**src/rtl/cacheline_burst_adaptor.sv**
```systemverilog
// Whole-line cache fill/writeback requests to fixed-length memory bursts, low beat first.
// Define ADAPTOR_TIMEOUT_EN to abort stalled bursts after `timeout` idle beat cycles (err_o).
//
//   state | meaning
//   IDLE  | waiting for read_i/write_i; latches aligned address and victim line
//   RD    | read_o held, beats from burst_i assembled into line_o
//   WR    | write_o held, burst_o driven from the buffered line
//   DONE  | one-cycle resp_o (and err_o on abort) to the cache
module cacheline_burst_adaptor #(
  parameter int s_offset    = 5,
  parameter int burst_width = 64,
  parameter int timeout     = 255
) (
  input  logic                          clk,
  input  logic                          rst,
  input  logic                          read_i,
  input  logic                          write_i,
  input  logic [31:0]                   address_i,
  input  logic [8*(2**s_offset)-1:0]    line_i,
  output logic [8*(2**s_offset)-1:0]    line_o,
  output logic                          resp_o,
  output logic                          err_o,
  input  logic [burst_width-1:0]        burst_i,
  output logic [burst_width-1:0]        burst_o,
  output logic [31:0]                   address_o,
  output logic                          read_o,
  output logic                          write_o,
  input  logic                          resp_i
);

  localparam int s_line    = 8 * (2 ** s_offset);
  localparam int num_beats = s_line / burst_width;
  localparam int cnt_w     = (num_beats > 1) ? $clog2(num_beats) : 1;
  localparam logic [cnt_w-1:0] last_beat = cnt_w'(num_beats - 1);

  typedef enum logic [1:0] {IDLE, RD, WR, DONE} state_t;

  state_t              state, state_next;
  logic [cnt_w-1:0]    count;
  logic [s_line-1:0]   wbuf;
  logic                abort;

  // Offset bits are dropped by line alignment.
  logic unused_addr_bits;
  assign unused_addr_bits = ^address_i[s_offset-1:0];

  always_ff @(posedge clk) begin
    if (rst) state <= IDLE;
    else     state <= state_next;
  end

  always_comb begin
    state_next = state;
    read_o     = 1'b0;
    write_o    = 1'b0;
    resp_o     = 1'b0;
    case (state)
      IDLE: begin
        if (write_i)     state_next = WR;
        else if (read_i) state_next = RD;
      end
      RD: begin
        read_o = 1'b1;
        if (abort || (resp_i && count == last_beat)) state_next = DONE;
      end
      WR: begin
        write_o = 1'b1;
        if (abort || (resp_i && count == last_beat)) state_next = DONE;
      end
      DONE: begin
        resp_o     = 1'b1;
        state_next = IDLE;
      end
      default: state_next = IDLE;
    endcase
  end

  always_comb begin
    burst_o = '0;
    if (state == WR) burst_o = wbuf[count*burst_width +: burst_width];
  end

  always_ff @(posedge clk) begin
    if (rst) begin
      count     <= '0;
      address_o <= '0;
      wbuf      <= '0;
      line_o    <= '0;
    end else begin
      case (state)
        IDLE: begin
          if (write_i || read_i) begin
            address_o <= {address_i[31:s_offset], {s_offset{1'b0}}};
            count     <= '0;
          end
          if (write_i) wbuf <= line_i;
        end
        RD: begin
          if (resp_i) begin
            line_o[count*burst_width +: burst_width] <= burst_i;
            count <= count + 1'b1;
          end
        end
        WR: begin
          if (resp_i) count <= count + 1'b1;
        end
        default: ;
      endcase
    end
  end

`ifdef ADAPTOR_TIMEOUT_EN
  localparam int to_w = $clog2(timeout + 1);

  logic [to_w-1:0] to_cnt;
  logic            err_q;

  // Abort fires on the cycle the wait counter would reach the limit.
  assign abort = (state == RD || state == WR) && !resp_i
                 && (to_cnt == to_w'(timeout - 1));

  always_ff @(posedge clk) begin
    if (rst) begin
      to_cnt <= '0;
      err_q  <= 1'b0;
    end else begin
      if (state == RD || state == WR) begin
        if (resp_i) to_cnt <= '0;
        else        to_cnt <= to_cnt + 1'b1;
      end else begin
        to_cnt <= '0;
      end
      err_q <= abort;
    end
  end

  assign err_o = err_q;
`else
  localparam int unused_timeout = timeout;

  assign abort = 1'b0;
  assign err_o = 1'b0;
`endif

endmodule
```
**config.mk**
```make
export PLATFORM = asap7
export DESIGN_NAME = cacheline_burst_adaptor
export DESIGN_NICKNAME = d
export VERILOG_FILES = /design/src/rtl/cacheline_burst_adaptor.sv
export SDC_FILE = /design/constraint.sdc
export NUM_CORES = 1
export LEC_CHECK = 0
export BUFFER_PORTS_ARGS = -buffer_cell BUFx2_ASAP7_75t_R
export CORE_MARGIN = 2
export CORE_UTILIZATION = 40
export CORNER = TC
export CTS_BUF_LIST = BUFx4_ASAP7_75t_R BUFx8_ASAP7_75t_R BUFx16f_ASAP7_75t_R
export DETAILED_ROUTE_END_ITERATION = 10
export PLACE_DENSITY = 0.68
export SLEW_MARGIN = 20
export SYNTH_ARGS = -nofsm -noshare
export SYNTH_HDL_FRONTEND = slang
export SYNTH_SLANG_ARGS = --single-unit
```
**constraint.sdc**
```tcl
# times in ps, capacitances in fF
create_clock -name clk -period 260 [get_ports clk]
set_clock_uncertainty 5 [all_clocks]
set_input_delay 52 -clock clk [delete_from_list [all_inputs] [get_ports clk]]
set_output_delay 52 -clock clk [all_outputs]
set_load 0.5 [all_outputs]
```
; ---- After elaboration in Yosys (flattened, before gate mapping)
; Cells that the tools add are included.
[totals]
ff_bits = 543
input_bits = 357
word_cells = 40
[op_classes]
add_sub_neg = 2
eq_ne = 8
n_shift = 3
n_mux = 12
reduce_logical = 10
[op_table]
columns = op, n
row1 = $bwmux W256, 1
row2 = $shift A64 B34 Y256 const A, 1
row3 = $shiftx A256 B9 Y64, 1
row4 = $shiftx A64 B34 Y256, 1
row5 = $mux W64, 1
row6 = $neg A8 Y34, 1
row7 = $mux W2, 5
row8 = $reduce_and A2 Y1, 4
row9 = $eq A2 B2 Y1 const B, 3
row10 = $pmux W2 S3, 1
row11 = $ne A2 B1 Y1 const B, 2
row12 = $pmux W2 S2, 1
row13 = $mux W1, 3
row14 = $ne A3 B3 Y1 const B, 1
row15 = $reduce_and A3 Y1, 1
row16 = $add A2 B1 Y2 const B, 1
row17 = $eq A2 B1 Y1 const B, 1
row18 = $logic_not A2 Y1, 1
row19 = $ne A2 B2 Y1 const B, 1
row20 = $reduce_bool A2 Y1, 1
row21 = $reduce_or A2 Y1, 1
row22 = $logic_and A1 B1 Y1, 1
row23 = $logic_or A1 B1 Y1, 1

; ---- Depth between registers and ports, before layout
; Gate-level depths: netlist (run 1).
[logic_depth]
word_depth = 4
mapped_depth = 8

; ---- Least setup slack after synthesis (run 1)
; Ideal clock, no wire load.
[synth_path]
kind = flip-flop to output port
start = register count[0]
end = output burst_o[55]
arrival_ps = 223.2
slack_ps = -20.2
stages_incl_launch_ff = 7
n_path_buf = 3
cell_sequence = DFFHQNx1 > BUFx3 > BUFx2 > BUFx2 > NAND2x1 > OA211x2 > OA21x2
[synth_between]
elab_chain_cells = 2
[synth_rtl]
columns = item, line
row1 = "start, declared", 39  ; logic [cnt_w-1:0] count;
row2 = "start signal, assigned", 101  ; count <= count + 1'b1;
row3 = "start signal, assigned", 105  ; if (resp_i) count <= count + 1'b1;
row4 = $shiftx A256 B9 Y64, 80  ; if (state == WR) burst_o = wbuf[count*burst_width +: burst_width];
row5 = $mux W64, 80
row6 = "end, declared", 24  ; output logic [burst_width-1:0] burst_o,
; No other way between the ends.

; ---- Worst setup path after layout (run 1)
[layout_path]
start = register count[0]
end = output burst_o[4]
; Same word-level chain as after synthesis.

==> run metrics, run 1 <==
status finished with violations; failing checks setup timing; first-pass GRT wire length 16.0 mm; number of filler cells placed in the layout 3962; Tot GR Track Use 11.3%; Setup TNS Final -36219 ps; part of the Yosys area used for sequential elements 46.1%; Hold Path Origin line_i[137]; Post-Route Utilization 56.6%; required arrival time at the worst endpoint 203 ps; kind of capture point of the worst setup path output pin; Max Clk Rate 2460 MHz; die extent in x 33.3 um; CTS tree done; clock transition at the register clock pins on the worst setup and hold paths after CTS 18 ps; transition time at the pin with the least slew margin 177 ps; Warnings, synthesis 1; type of the setup path with the least slack reg2out; Hold Crit Endpoint wbuf[137]; Worst setup SP type flop; share of flip-flops with an asynchronous set or reset 0%; latest clock arrival within the worst-skew pair 104 ps; Avg Synthesized Cell Area 0.130 sq um; post-detailed-route DRC marker count 0; setup slack at placement -33.9 ps; compound-gate portion of the synthesized area 28.1%; Slew HR 44.8%; area of the multi-input gates 147 sq um; FP Rows 107; share of layout cells above drive strength 1 59.9%; total of buffers placed on input and output ports 701; largest net degree at the start of global routing 93; post-detailed-route count of antenna-violating nets 0; synthesized instance count 2641; number of clock buffers inserted by TritonCTS 30; Floorplan Core Area 844 sq um; Final Critical Period 406 ps; setup repair after global routing missed its margin yes; max-slew violation count 0; leakage power figure 486 nW; register-to-register path setup slack -106 ps; XOR/XNOR share of the synthesized area 0%; routed vias/inst 7.08; count of routing violations after the opening detailed-route iteration 808; instance area at placement 398 sq um; adder-cell area share of the yosys netlist 0%; final worst path period share 156%; total power per unit cell area 12000 mW/mm^2; setup violators final 582; Vias 30800; die boundary height 33.3 um; r2r startpoint count[0]; Worst VDD drop 0.00657 V; Routed WL per cell 2.60 um; worst min path class in2reg; Total Die Area 0.00111 sq mm; Arrival @ worst endpoint 349 ps; antenna diode instance count 0; flops & latches, synth 543; M3 wire length 5.11 mm; endpoints failing hold 0; dominant combinational cell family by area after synthesis compound AO/OA/AOI/OAI gates; CTS root buf BUFx8; Synth-to-Final Area Change 39.0%; dominant synthesized flop cell DFFHQNx1; layout net count 4424; routability congestion estimate from global placement 0.579; slack of the critical path -146 ps; post-synthesis cell type count 24; M2 layer wirelength in the final routing 4.02 mm; Post-Route WL 11.3 mm; DRT Pass-1 Iters 4; Remaining Overflow, GRT 0; fraction of the mapped netlist area in simple logic gates 14.3%; number of stages on the worst hold path 4; critical register-to-register path endpoint line_o[238]; Initial Utilization 40.7%; maximum buffer depth of the clock tree 3; count of boundary I/O pins 713; number of clock sinks seen by CTS 543; sequential cell area 158 sq um; max-cap viol count 0; post-synthesis instance area 344 sq um; M4 layer wire length in the routed design 1.66 mm; H-Tree Level Count 1; Detail Placement HPWL 7.63 mm; largest fanout of any net on the critical path 8; length in cells of the worst reg-to-reg path 9; vias in the first global route 26900; finished layout cell area 478 sq um
[final cells by class]
class	instances	area share, %
Inverter	418	3.86
Sequential cell	543	33.1
Tie cell	6	0.0549
Timing Repair Buffer	1639	28.0
Clock buffer	42	2.44
Tap cell	268	1.64
Multi-Input combinational cell	1429	30.7
Clock inverter	12	0.223
[flip-flops by register name, indices dropped and copies added (netlist names)]
signal and count:
wbuf 256, line_o 256, count 2, address_o 27, state 2
[layer usage]
metal / GRT usage, % / vias to the layer above / part of all wire [%]
M4: 5.15 / 448 / 15
M1: - / 11700 / -
M2: 25.8 / 16200 / 36
M3: 21.3 / 2526 / 45
M6: 0 / 0 / 0
M5: 3.19 / 8 / 4.7
M7: 0 / - / 0
[synth_stat cells (2+ instances only)]
| library cell | n | area [sq um] |
|---|---|---|
| OA21x2 | 67 | 6.84 |
| OR4x1 | 4 | 0.408 |
| AND2x2 | 4 | 0.350 |
| AND4x1 | 2 | 0.204 |
| BUFx2 | 188 | 13.7 |
| NAND2x1 | 541 | 47.3 |
| BUFx6f | 10 | 1.46 |
| AO21x1 | 133 | 11.6 |
| BUFx4f | 21 | 2.45 |
| BUFx12f | 6 | 1.57 |
| BUFx3 | 25 | 2.19 |
| OA211x2 | 668 | 77.9 |
| DFFHQNx1 | 543 | 158 |
| INVx1 | 416 | 18.2 |
| OR3x1 | 4 | 0.350 |
[power by group]
group	internal [W]	total [W]	switching, W
logic	0.000654	0.00113	0.000475
registers	0.00265	0.00274	0.0000838
clock network	0.000965	0.00187	0.000908
[how the worst max path moves through the flow]
| stage | start | endpoint | cells after the start |
|---|---|---|---|
| final | count[0] | burst_o[4] | 7 |
| after global routing | count[0] | burst_o[4] | 7 |
| after CTS | count[0] | burst_o[21] | 6 |
| after detailed placement | count[0] | line_o[212] | 5 |
| after global placement | count[0] | line_o[212] | 5 |
| after floorplan | count[0] | burst_o[10] | 6 |
[cell usage in the layout, fill, tap and decap left out, types with 5 or more instances in the layout]
cell type,instances
NAND2x2,11
BUFx8,6
DFFHQNx1,541
OA211x2,668
BUFx10,5
OA21x2,67
NAND2x1,530
BUFx4f,6
BUFx12f,26
INVx1,413
BUFx6f,79
BUFx4,7
AO21x1,133
BUFx3,68
TIELOx1,6
BUFx2,1447
BUFx16f,34
INVx2,6
[kinds of logic (layout without fill, tap and decap cells)]
logic type | count (synthesis) | after routing
AND/OR/NAND/NOR | 559 | 559
buffers and inverters | 668 | 2111
other | 1 | 6
flip-flops | 543 | 543
AO/OA/AOI/OAI | 870 | 870
[repair_timing]
item                                    CTS  global route
gates cloned                             16             7
setup buffers                            15             4
gates resized for setup                 106            42
endpoints found under the setup margin  579           820
pin swaps                                10            17
hold buffers                            716            59
endpoints found under the hold margin   540            59
[worst max-delay path: stages (launching register included)]
cell and delay [ps]:
DFFHQNx3 77, BUFx6f 31, BUFx12f 21, BUFx16f 21, NAND2x2 8, OA211x2 37, OA21x2 25, BUFx3 18
[through the flow]
| stage | hold slack [ps] | instances | power [W] |
|---|---|---|---|
| 2_1_floorplan | 41.7 | 2646 | 0.00343 |
| 3_3_place_gp | 66.7 | 3489 | 0.00367 |
| 3_5_place_dp | 67.5 | 3489 | 0.00368 |
| 4_1_cts | -10.9 | 4290 | 0.00571 |
| 5_1_grt | -1.23 | 4357 | 0.00586 |
| 6_report | 3.07 | 4357 | 0.00574 |
Power figures use the tool's default switching activity.
==> run 2, diff against run 1 <==
--- a/config.mk
+++ b/config.mk
@@ -12,6 +12,7 @@
 export CTS_BUF_LIST = BUFx4_ASAP7_75t_R BUFx8_ASAP7_75t_R BUFx16f_ASAP7_75t_R
 export DETAILED_ROUTE_END_ITERATION = 10
 export PLACE_DENSITY = 0.68
+export SETUP_SLACK_MARGIN = 5.0
 export SLEW_MARGIN = 20
 export SYNTH_ARGS = -nofsm -noshare
 export SYNTH_HDL_FRONTEND = slang
==> run metrics, run 2 (same netlist as run 1, synthesis figures left out) <==
total of buffers placed on input and output ports 701 (unchanged); Max Clk Rate 2490 MHz (was 2460 MHz); first-pass GRT wire length 16.3 mm (was 16.0 mm); type of the setup path with the least slack reg2out (unchanged); worst min path class in2reg (unchanged); status finished with violations (unchanged); CTS root buf BUFx8 (unchanged); Worst setup SP type flop (unchanged); leakage power figure 494 nW (was 486 nW); transition time at the pin with the least slew margin 172 ps (was 177 ps); largest fanout of any net on the critical path 21 (was 8); H-Tree Level Count 1 (unchanged); die extent in x 33.3 um (unchanged); max-cap viol count 0 (unchanged); CTS tree done (unchanged); kind of capture point of the worst setup path output pin (unchanged); Initial Utilization 40.7% (unchanged); maximum buffer depth of the clock tree 3 (unchanged); post-detailed-route count of antenna-violating nets 0 (unchanged); routability congestion estimate from global placement 0.591 (was 0.579); setup repair after global routing missed its margin yes (unchanged); Post-Route WL 11.4 mm (was 11.3 mm); count of routing violations after the opening detailed-route iteration 717 (was 808); post-detailed-route DRC marker count 0 (unchanged); sequential cell area 158 sq um (unchanged); required arrival time at the worst endpoint 203 ps (about the same); FP Rows 107 (unchanged); Largest regs line_o (256), wbuf (256), address_o (27) (unchanged); Arrival @ worst endpoint 344 ps (was 349 ps); setup slack at placement -31.3 ps (was -33.9 ps); Routed WL per cell 2.62 um (was 2.60 um); number of clock buffers inserted by TritonCTS 30 (unchanged); Tot GR Track Use 11.5% (was 11.3%); clock transition at the register clock pins on the worst setup and hold paths after CTS 18 ps (about the same); Slew HR 46.3% (was 44.8%); antenna diode instance count 0 (unchanged); latest clock arrival within the worst-skew pair 103 ps (was 104 ps); cell-by-cell listing of the critical path BUFx12f -> BUFx24 -> NAND2x1 -> OA211x2 -> OA21x2 -> BUFx2 (was BUFx6f -> BUFx12f -> BUFx16f -> NAND2x2 -> OA211x2 -> OA21x2 -> BUFx3); failing checks setup timing (unchanged); largest net degree at the start of global routing 90 (was 93); share of layout cells above drive strength 1 60.6% (was 59.9%); Setup TNS Final -28496 ps (was -36219 ps); number of clock sinks seen by CTS 543 (unchanged); DRT Pass-1 Iters 4 (unchanged); commonest non-fill, non-tap cells in the layout BUFx2, OA211x2, DFFHQNx1 (unchanged); count of boundary I/O pins 713 (unchanged); max-slew violation count 0 (unchanged); total power per unit cell area 11800 mW/mm^2 (was 12000 mW/mm^2); endpoints failing hold 0 (unchanged); Total Die Area 0.00111 sq mm (unchanged); die boundary height 33.3 um (unchanged); number of filler cells placed in the layout 4060 (was 3962); final worst path period share 154% (was 156%); M2 layer wirelength in the final routing 4.06 mm (was 4.02 mm); finished layout cell area 480 sq um (was 478 sq um); Vias 30900 (was 30800); layout net count 4418 (was 4424); total buffers and inverters traversed by the critical path 3 (was 4); area of the multi-input gates 148 sq um (was 147 sq um); Final Critical Period 401 ps (was 406 ps); vias in the first global route 27500 (was 26900); routed vias/inst 7.10 (was 7.08); library cell contributing the largest single delay on the critical path DFFHQNx3 (unchanged); Detail Placement HPWL 7.78 mm (was 7.63 mm); Synth-to-Final Area Change 39.5% (was 39.0%); Remaining Overflow, GRT 0 (unchanged); Floorplan Core Area 844 sq um (unchanged); setup violators final 608 (was 582); Crit path max-delay family flip-flops (was buffers and inverters); worst hold slack across all endpoints 6.90 ps (was 3.07 ps); M4 layer wire length in the routed design 1.64 mm (was 1.66 mm); slack of the critical path -141 ps (was -146 ps); critical path's largest stage delay 85 ps (was 77 ps); Worst VDD drop 0.00654 V (was 0.00657 V); leading cell type in the layout, fill and taps excluded BUFx2 (unchanged); instance area at placement 399 sq um (was 398 sq um); M3 wire length 5.10 mm (was 5.11 mm)
==> run 2: cell types whose count changed in the layout (fill, tap and decap cells not counted), sizes merged <==
cell,delta
BUF,-5
INV,-4
CKINVDC,+1
==> run 2: layout make-up <==
cell class | instances | share of cell area [%]
clock buffers | 43 | 2.36
multi-input cells | 1429 | 30.9
inverters | 418 | 3.84
tie cells | 6 | 0.0547
repair buffers | 1633 | 28.0
clock inverters | 9 | 0.201
flip-flops and latches | 543 | 33.0
well taps | 268 | 1.63
==> run 2: stage by stage <==
step / cells / utilization, % / total power, W
floorplan: 2646 / - / 0.00343
global placement: 3500 / 47.3 / 0.00368
detailed placement: 3500 / 47.3 / 0.00368
CTS: 4315 / 56.4 / 0.00563
global route: 4349 / 56.8 / 0.00578
finish: 4349 / 56.8 / 0.00565
==> run 2: worst reg2reg max path: stages, from the launching register on <==
cell	delay (ps)
DFFHQNx3	85
BUFx3	29
BUFx6f	17
OR5x2	56
BUFx10	31
BUFx6f	47
NAND2x1	13
OA211x2	28
==> run 2: worst paths after layout <==
kind	startpoint	to	slack, ps	depth (start not counted)
worst max-delay path	count[0]	burst_o[21]	-141	6
worst min-delay path	line_i[210]	wbuf[210]	7	4
worst min register to register	line_o[80]	line_o[80]	77	2
worst max register to register	count[0]	line_o[207]	-69	7
==> run 2: report_power, final <==
group,internal (W),total [W],switching [W]
registers,0.00266,0.00274,0.0000836
logic,0.000632,0.00110,0.000466
clock network,0.000925,0.00181,0.000888
==> run 2: layer usage <==
| layer | vias up | part of all wire, % | global-route usage (%) |
|---|---|---|---|
| M2 | 16400 | 36 | 26.1 |
| M4 | 474 | 14 | 5.08 |
| M6 | 4 | 0 | 0 |
| M3 | 2330 | 45 | 21.8 |
| M5 | 12 | 5.3 | 3.57 |
| M1 | 11700 | - | - |
| M7 | - | 0 | 0 |
==> run 2: what timing repair did <==
item | 4_1_cts | 5_1_grt
resized for setup | 144 | 20
pin swaps | 41 | 4
cloned | 25 | 5
setup buffers | 19 | 5
hold buffers | 720 | 24
endpoints found under the hold margin | 542 | 24
endpoints found under the setup margin | 852 | 890
==> run 3, diff against run 2 <==
--- a/config.mk
+++ b/config.mk
@@ -6,12 +6,14 @@
 export NUM_CORES = 1
 export LEC_CHECK = 0
 export BUFFER_PORTS_ARGS = -buffer_cell BUFx2_ASAP7_75t_R
+export CELL_PAD_IN_SITES_DETAIL_PLACEMENT = 0
+export CELL_PAD_IN_SITES_GLOBAL_PLACEMENT = 1
 export CORE_MARGIN = 2
-export CORE_UTILIZATION = 40
+export CORE_UTILIZATION = 38
 export CORNER = TC
 export CTS_BUF_LIST = BUFx4_ASAP7_75t_R BUFx8_ASAP7_75t_R BUFx16f_ASAP7_75t_R
 export DETAILED_ROUTE_END_ITERATION = 10
-export PLACE_DENSITY = 0.68
+export PLACE_DENSITY = 0.8
 export SETUP_SLACK_MARGIN = 5.0
 export SLEW_MARGIN = 20
 export SYNTH_ARGS = -nofsm -noshare
==> run metrics, run 3 (same netlist as run 1, synthesis figures left out) <==
CP startpoint count[0] (unchanged); Most Frequent Cell on Critical Path BUFx12f; Worst setup SP type flop (unchanged); Synth-to-Final Area Change 41.0% (was 39.5%); largest fanout of any net on the critical path 9 (was 21); leakage power figure 503 nW (was 494 nW); max-slew violation count 0 (unchanged); share of layout cells above drive strength 1 60.4% (was 60.6%); die extent in x 34.1 um (was 33.3 um); register-to-register path setup slack -86 ps (was -69 ps); kind of capture point of the worst setup path output pin (unchanged); FP Rows 110 (was 107); Routed WL per cell 2.63 um (was 2.62 um); library cell contributing the largest single delay on the critical path DFFHQNx3 (unchanged); Slew HR 34.8% (was 46.3%); routed vias/inst 7.02 (was 7.10); first-pass GRT wire length 16.3 mm (about the same); maximum buffer depth of the clock tree 3 (unchanged); final worst path period share 155% (was 154%); cell depth of the worst setup path 7 (was 6); Detail Placement HPWL 7.86 mm (was 7.78 mm); required arrival time at the worst endpoint 203 ps (about the same); slack of the critical path -142 ps (was -141 ps); number of clock buffers inserted by TritonCTS 30 (unchanged); commonest non-fill, non-tap cells in the layout BUFx2, OA211x2, DFFHQNx1 (unchanged); Worst VDD drop 0.00608 V (was 0.00654 V); Largest regs line_o (256), wbuf (256), address_o (27) (unchanged); clock transition at the register clock pins on the worst setup and hold paths after CTS 21 ps (was 18 ps); post-detailed-route DRC marker count 0 (unchanged); count of boundary I/O pins 713 (unchanged); length in cells of the worst reg-to-reg path 9 (was 7); Final Critical Period 402 ps (was 401 ps); Vias 30900 (about the same); antenna diode instance count 0 (unchanged); total of buffers placed on input and output ports 701 (unchanged); leading cell type in the layout, fill and taps excluded BUFx2 (unchanged); routability congestion estimate from global placement 0.591 (about the same); failing checks setup timing (unchanged); vias in the first global route 27100 (was 27500); Worst Setup EP burst_o[48] (was burst_o[21]); critical path's largest stage delay 72 ps (was 85 ps); max-cap viol count 0 (unchanged); total buffers and inverters traversed by the critical path 4 (was 3); post-detailed-route count of antenna-violating nets 0 (unchanged); count of routing violations after the opening detailed-route iteration 811 (was 717); setup violators final 611 (was 608); type of the setup path with the least slack reg2out (unchanged); latest clock arrival within the worst-skew pair 103 ps (about the same); Remaining Overflow, GRT 0 (unchanged); cell-by-cell listing of the critical path BUFx6f -> BUFx12f -> BUFx12f -> NAND2x1 -> OA211x2 -> OA21x2 -> BUFx3 (was BUFx12f -> BUFx24 -> NAND2x1 -> OA211x2 -> OA21x2 -> BUFx2); Max Clk Rate 2490 MHz (about the same); CTS root buf BUFx8 (unchanged); CTS tree done (unchanged); layout net count 4467 (was 4418); critical register-to-register path endpoint line_o[222] (was line_o[207]); die boundary height 34.1 um (was 33.3 um); Crit path max-delay family buffers and inverters (was flip-flops); worst min path class in2reg (unchanged); Post-Route WL 11.6 mm (was 11.4 mm); setup repair after global routing missed its margin yes (unchanged); transition time at the pin with the least slew margin 208 ps (was 172 ps); status finished with violations (unchanged); largest net degree at the start of global routing 108 (was 90); Arrival @ worst endpoint 345 ps (was 344 ps); endpoints failing hold 0 (unchanged); Floorplan Core Area 892 sq um (was 844 sq um); setup slack at placement -37.9 ps (was -31.3 ps); H-Tree Level Count 1 (unchanged); Total Die Area 0.00116 sq mm (was 0.00111 sq mm); number of clock sinks seen by CTS 543 (unchanged); Tot GR Track Use 11.1% (was 11.5%); worst hold slack across all endpoints 5.68 ps (was 6.90 ps); DRT Pass-1 Iters 6 (was 4); r2r startpoint count[0] (unchanged); total power per unit cell area 11600 mW/mm^2 (was 11800 mW/mm^2); Initial Utilization 38.6% (was 40.7%)
## run 3: layout make-up
| type | count | area [sq um] |
|---|---|---|
| fill | 4396 | 407 |
| sequential | 543 | 158 |
| multi-input combinational | 1429 | 147 |
| timing repair buffer | 1682 | 141 |
| inverter | 418 | 18.4 |
| clock buffer | 44 | 11.1 |
| tap | 276 | 8.05 |
| clock inverter | 5 | 0.379 |
| tie | 6 | 0.262 |
## run 3: how the worst min path moves through the flow
stage	slack, ps	from	to	cells past startpoint
after detailed placement	67	rst	state[1]	2
after global placement	66	rst	state[1]	2
after CTS	-9	rst	state[1]	4
after global routing	-1	line_i[163]	wbuf[163]	4
final	6	address_i[25]	address_o[25]	4
after floorplan	42	rst	state[1]	1
## run 3: repair_timing
item | 4_1_cts | 5_1_grt
endpoints found under the hold margin | 540 | 64
gates resized for setup | 142 | 61
setup endpoints to repair | 821 | 893
hold buffers | 720 | 64
cloned | 27 | 16
setup buffers | 15 | 7
pin swaps | 8 | 10
## run 3: metrics by stage
step	cells	setup TNS (ps)	total power, W	utilization (%)	area, sq um
6_report	4403	-32284	0.00564	54.3	485
5_1_grt	4403	-37663	0.00577	54.3	485
4_1_cts	4318	-25373	0.00561	53.3	475
3_5_place_dp	3507	-8605	0.00369	44.9	400
3_3_place_gp	3507	-8962	0.00369	44.9	400
2_1_floorplan	2646	0	0.00343	-	345
## run 3: routing by layer
| layer | vias to the layer above | GRT usage (%) | part of all wire (%) | routed length, um |
|---|---|---|---|---|
| M1 | 11800 | - | - | - |
| M2 | 16400 | 25.3 | 36 | 4170 |
| M3 | 2318 | 21.0 | 45 | 5200 |
| M4 | 466 | 4.89 | 14 | 1630 |
| M5 | 2 | 3.01 | 5.0 | 584 |
| M6 | 0 | 0 | 0 | 0 |
| M7 | - | 0 | 0 | 0 |
## run 3: report_power, final
| part | internal, W | switching [W] |
|---|---|---|
| combinational | 0.000665 | 0.000475 |
| sequential | 0.00266 | 0.0000823 |
| clock | 0.000898 | 0.000866 |
## run 3: worst min-delay path, delay by kind of cell
kind | cells | cell delay (ps)
compound gates | 1 | 30
buf+inv | 3 | 49
